File: src/rtl/div_bcd_pkg.sv
// Shared types and constants for the division-result BCD converter.
// Optional feature macro: DIV_BCD_ZERO_BLANK_EN (leading-zero blanking).
package div_bcd_pkg;

    // Conversion sequence: quotient first, then remainder, then hold for readout.
    typedef enum logic [1:0] {
        IDLE   = 2'd0,
        CONV_Q = 2'd1,
        CONV_R = 2'd2,
        DONE   = 2'd3
    } state_t;

    // Nibble shown in place of a suppressed leading zero.
    localparam logic [3:0] BLANK_NIBBLE = 4'hF;

    // Digits at or above this value get +3 before the shift (double dabble).
    localparam logic [3:0] ADD3_THRESH  = 4'd5;

endpackage : div_bcd_pkg

File: src/rtl/bcd_add3_shift.sv
// One double-dabble step: add 3 to every BCD digit >= 5, then shift the
// whole {bcd, bin} accumulator left by one bit. Purely combinational.
module bcd_add3_shift
    import div_bcd_pkg::*;
#(
    parameter int WIDTH  = 8,
    parameter int DIGITS = 3
) (
    input  logic [4*DIGITS+WIDTH-1:0] acc_i,
    output logic [4*DIGITS+WIDTH-1:0] acc_o
);

    localparam int ACC_W = 4*DIGITS + WIDTH;

    logic [ACC_W-1:0] adj;

    // Adjust each digit that would overflow past 9 when doubled, then shift.
    always_comb begin
        // NOTE: every combinational output gets a full default before any
        // conditional update, so no path leaves it unassigned (no latch).
        adj = acc_i;
        for (int d = 0; d < DIGITS; d++) begin
            if (acc_i[WIDTH+4*d +: 4] >= ADD3_THRESH) begin
                adj[WIDTH+4*d +: 4] = acc_i[WIDTH+4*d +: 4] + 4'd3;
            end
        end
        acc_o = {adj[ACC_W-2:0], 1'b0};
    end

endmodule : bcd_add3_shift

File: src/rtl/div_result_bcd.sv
// Converts one quotient/remainder pair from the divider into packed BCD,
// one bit per cycle on a shared double-dabble datapath, quotient first.
// Results are presented to the readout stage over a valid/ready handshake.
// Optional feature macro: DIV_BCD_ZERO_BLANK_EN -- when defined, leading zero
// digits (never digit 0) are replaced by BLANK_NIBBLE as results are stored.
module div_result_bcd
    import div_bcd_pkg::*;
#(
    parameter int WIDTH  = 8,
    parameter int DIGITS = 3
) (
    input  logic                clk,
    input  logic                rst,
    input  logic                in_valid,
    output logic                in_ready,
    input  logic [WIDTH-1:0]    quotient,
    input  logic [WIDTH-1:0]    remainder,
    output logic                out_valid,
    input  logic                out_ready,
    output logic [4*DIGITS-1:0] q_bcd,
    output logic [4*DIGITS-1:0] r_bcd,
    output logic                busy
);

    localparam int BCD_W = 4*DIGITS;
    localparam int ACC_W = BCD_W + WIDTH;
    localparam int CNT_W = $clog2(WIDTH + 1);
    localparam logic [CNT_W-1:0] LAST_ITER = CNT_W'(WIDTH - 1);

    state_t           state_q, state_d;
    logic [CNT_W-1:0] cnt_q,   cnt_d;
    logic [ACC_W-1:0] acc_q,   acc_d;
    logic [WIDTH-1:0] rem_q,   rem_d;
    logic [BCD_W-1:0] q_bcd_q, q_bcd_d;
    logic [BCD_W-1:0] r_bcd_q, r_bcd_d;
    logic [ACC_W-1:0] acc_step;
    logic             last_iter;

`ifdef DIV_BCD_ZERO_BLANK_EN
    // Replace leading zero digits (scanning down from the MSD) with the blank code.
    function automatic logic [BCD_W-1:0] fmt_out(input logic [BCD_W-1:0] v);
        logic [BCD_W-1:0] r;
        logic             lead;
        r    = v;
        lead = 1'b1;
        for (int d = DIGITS - 1; d >= 1; d--) begin
            if (lead && (v[4*d +: 4] == 4'd0)) begin
                r[4*d +: 4] = BLANK_NIBBLE;
            end else begin
                lead = 1'b0;
            end
        end
        return r;
    endfunction
`else
    // Plain BCD with leading zeros kept.
    function automatic logic [BCD_W-1:0] fmt_out(input logic [BCD_W-1:0] v);
        return v;
    endfunction
`endif

    bcd_add3_shift #(
        .WIDTH  (WIDTH),
        .DIGITS (DIGITS)
    ) u_step (
        .acc_i (acc_q),
        .acc_o (acc_step)
    );

    assign last_iter = (cnt_q == LAST_ITER);

    // State and datapath registers; reset clears everything, including a partial result.
    always_ff @(posedge clk) begin
        // NOTE: sequential state uses non-blocking assignments so every flop
        // samples the pre-edge values of the others.
        if (rst) begin
            state_q <= IDLE;
            cnt_q   <= '0;
            acc_q   <= '0;
            rem_q   <= '0;
            q_bcd_q <= '0;
            r_bcd_q <= '0;
        end else begin
            state_q <= state_d;
            cnt_q   <= cnt_d;
            acc_q   <= acc_d;
            rem_q   <= rem_d;
            q_bcd_q <= q_bcd_d;
            r_bcd_q <= r_bcd_d;
        end
    end

    // Next-state: accept in IDLE, WIDTH iterations per operand, hold DONE until taken.
    always_comb begin
        state_d = state_q;
        unique case (state_q)
            IDLE:    if (in_valid)  state_d = CONV_Q;
            CONV_Q:  if (last_iter) state_d = CONV_R;
            CONV_R:  if (last_iter) state_d = DONE;
            DONE:    if (out_ready) state_d = IDLE;
            default:                state_d = IDLE;
        endcase
    end

    // Datapath: load operands, iterate, and store each finished result.
    always_comb begin
        cnt_d   = cnt_q;
        acc_d   = acc_q;
        rem_d   = rem_q;
        q_bcd_d = q_bcd_q;
        r_bcd_d = r_bcd_q;
        unique case (state_q)
            IDLE: begin
                if (in_valid) begin
                    acc_d = {{BCD_W{1'b0}}, quotient};
                    rem_d = remainder;
                    cnt_d = '0;
                end
            end
            CONV_Q: begin
                if (last_iter) begin
                    // Final shift lands directly in q_bcd; reload with the remainder.
                    q_bcd_d = fmt_out(acc_step[ACC_W-1 -: BCD_W]);
                    acc_d   = {{BCD_W{1'b0}}, rem_q};
                    cnt_d   = '0;
                end else begin
                    acc_d = acc_step;
                    cnt_d = cnt_q + CNT_W'(1);
                end
            end
            CONV_R: begin
                if (last_iter) begin
                    r_bcd_d = fmt_out(acc_step[ACC_W-1 -: BCD_W]);
                    cnt_d   = '0;
                end else begin
                    acc_d = acc_step;
                    cnt_d = cnt_q + CNT_W'(1);
                end
            end
            default: ;
        endcase
    end

    // Handshake and status outputs decoded from the current state.
    always_comb begin
        in_ready  = (state_q == IDLE);
        busy      = (state_q == CONV_Q) || (state_q == CONV_R);
        out_valid = (state_q == DONE);
    end

    assign q_bcd = q_bcd_q;
    assign r_bcd = r_bcd_q;

endmodule : div_result_bcd
File: config.mk
export PLATFORM = ihp-sg13g2
export DESIGN_NAME = div_result_bcd
export DESIGN_NICKNAME = d
export VERILOG_FILES = /design/src/rtl/div_bcd_pkg.sv /design/src/rtl/bcd_add3_shift.sv /design/src/rtl/div_result_bcd.sv
export SDC_FILE = /design/constraint.sdc
export NUM_CORES = 1
export LEC_CHECK = 0
export CAP_MARGIN = 20
export CORE_ASPECT_RATIO = 0.9
export CORE_UTILIZATION = 30
export DETAILED_ROUTE_END_ITERATION = 6
export DONT_BUFFER_PORTS = 1
export SETUP_SLACK_MARGIN = 0.02
export SYNTH_ARGS = -nofsm -noshare
export SYNTH_HDL_FRONTEND = slang
export SYNTH_SLANG_ARGS = --single-unit
File: constraint.sdc
create_clock -name clk -period 1.1 [get_ports clk]
set_input_delay 0.33 -clock clk [delete_from_list [all_inputs] [get_ports clk]]
set_output_delay 0.33 -clock clk [all_outputs]
set_load 0.005 [all_outputs]
==> results.md <==
* Relative slew slack at 0.919
* Root Buffer: buf_8
* First-pass GRT wire length at 17.6 mm
* DIE HEIGHT at approximately 160 um
* Metal2 WL at 5.91 mm
* Total chip power at between 6 and 7 mW
* Metal3 routed WL at ~5 mm
* Final WL at 11.6 mm
* Share of layout cells above drive strength 1 at 0.165
* Die ar. at 29100 um^2
* RSZ-0062 raised after global routing: true
* Gate Count Post-Synth at 338
* Clock Latency Late Sink at 0.29 ns
* Register bit total from synthesis at 58
* CTS H-tree lvls at 4
* PortBufs at 0
* Initial Util at 0.310
* Syn-to-layout area delta at 27.4%
* Area contributors post-synth: dfrbpq_1 52%, a21oi_1 5.3%, nand2_1 5.0%
* Core ar. at 17800 um^2
* WL/cell at about 26 um
* Avg Inst Size Synth at 16.3 um^2
* Fmax at 0.886 GHz
* Clock slew at reported path FFs at 0.03 ns
* Dominant cell type by area after synthesis: dfrbpq_1
* Total grt overflow at 0
* Metal4 Wirelength at around 600 um
* Final ANT Viol Nets at 0
* Pwr dens at 875 nW/um^2
* Leakage Power at slightly above 700 nW
* Number of global-route vias before repair at 2609
* Mapped Area at 5510 um^2
* Final worst-path cycle share at 1.03
* Vias per cell at between 5 and 6
* DP Worst Slack at -0.0157 ns
* Worst Setup Path Type: reg -> out
* HPWL Detailed at 8.37 mm
* Final GP Congestion at 0.480
* Final design utilization at 0.395
* Final Max Tran Viols at 0
* Ports at 47
* # setup viols final at 5
* Maximum clock insertion buffer count at 2
* Layout Nets at 459
* CTS tree: built
* Post-synthesis sequential area ratio at 0.515
* Peak supply drop at about 24 mV
* WHS at 0.100 ns
* CP required at 0.77 ns
* Max-fanout violation count at 1
* Worst-Margin Slew at just over 0.2 ns
* Post-synth cell types at 34
* Clk_skew at 0.00772 ns
* Crit Path Max Fanout at 4
* Max-cap violations at 0
* Row cnt at 33
* Final setup margin at -0.0288 ns
* Drt first pass iters at 4
* Largest net degree at the start of global routing at 40
* Worst setup EP type: output port
* Warnings, synthesis at 1
* Hold_buf cts at 0
* TritonCTS Buffers at 17
* Status: complete, but fails checks
* Hold crit path type: in -> reg
* Top layer in use: Metal4
* Number of DRC markers in iteration 0 at 198
* Crit path DAT at 0.80 ns
* Tap cells at 0
* Die X at 178 um
* Via Count at 2623
* Residual DRC at 0
* Startpoint Class: register
* Post-synth top area share at 0.515
* Inserted Diodes at 0
* Total track usage at 0.0553
* Sink Count at 58
* Failing checks: fanout limit, setup timing
* Final hold vios at 0
* Tmin final at 1.13 ns
* Antenna violations before repair at 0
placed cells by master, fill, tap and decap left out, types with 7 or more instances in the layout:
master	n
a21o_1	8
o21ai_1	24
a21oi_1	32
nand3_1	22
and2_1	12
buf_8	8
buf_2	15
nand2b_1	11
buf_16	16
and4_1	7
nor2_1	36
a22oi_1	7
nor3_2	8
tiehi	58
inv_1	15
buf_1	19
nand2_1	35
dfrbpq_1	54
layout make-up:
type,instances,area (um^2)
Timing Repair Buffer,46,512
Sequential cell,58,2850
Clock buffer,17,749
Inverter,10,56.2
Clock inverter,6,32.7
Fill cell,1085,10800
Multi-Input combinational cell,248,2400
Tie cell,58,421
logic make-up (layout without fill, tap and decap cells):
kind of cell / count (synthesis) / in the layout / share of synthesized area
simple gates: 167 / 167 / 0.277
compound gates: 76 / 76 / 0.138
flops: 58 / 58 / 0.515
buf+inv: 31 / 79 / 0.0537
mux: 3 / 3 / 0.00988
xor+xnor: 2 / 2 / 0.00527
other cells: 1 / 58 / 0.00132
synthesized netlist by cell type, drive strengths merged:
master and instances:
nor2b 7, nor2 39, a21o 8, and4 7, and3 1, a221oi 4, dfrbpq 58, a21oi 33
nand3 22, and2 13, nor3 14, xnor2 2, or2 3, tiehi 1, nand3b 3, nand2b 14
inv 10, buf 21, a22oi 7, nand4 3, mux2 3, nand2 39, nor4 2, o21ai 24
path summary, 6_finish.rpt:
| path | start | end | slack [ns] | cells past startpoint |
|---|---|---|---|---|
| setup reg to reg | state_q[0] | acc_q[11] | 0 | 7 |
| hold reg to reg | rem_q[3] | rem_q[3] | 0.29 | 2 |
| setup / recovery | state_q[0] | in_ready | -0.03 | 4 |
| hold / removal | rst | rem_q[3] | 0.10 | 1 |
state kept, by name (all words and copies together) (netlist names):
register and flops:
state_q 2, q_bcd 12, rem_q 8, acc_q 20
cnt_q 4, r_bcd 12
per-layer routing:
layer   GRT usage  vias to the layer above
Metal2      0.138                     1160
Metal5          0                        -
Metal3     0.0859                      109
Metal1          -                     1354
Metal4    0.00312                        0
metrics by stage:
step	TNS [ns]	instances	instance area, um^2
after floorplan	0	395	5930
after global placement	0	402	5950
after detailed placement	-0.0163	402	5950
after CTS	-0.0429	432	6860
after global routing	-0.684	443	7020
final	-0.0381	443	7020
critical path: stages, from the launching register on:
cell and delay, ns:
dfrbpq_2 0.20, buf_8 0.09, nor2_2 0.07, buf_8 0.09
buf_8 0.06
power by group:
group | internal (mW) | switching [mW]
clock | 2.19 | 0.812
combinational | 0.0862 | 0.118
sequential | 2.92 | 0.0231
total | 5.19 | 0.953
timing repair:
item / in CTS / in global routing
setup buffers: 7 / 11
pin swaps: 3 / 13
resized for setup: 14 / 20
setup endpoints to repair: 16 / 55
No activity file was read; power rests on OpenSTA's default activity.
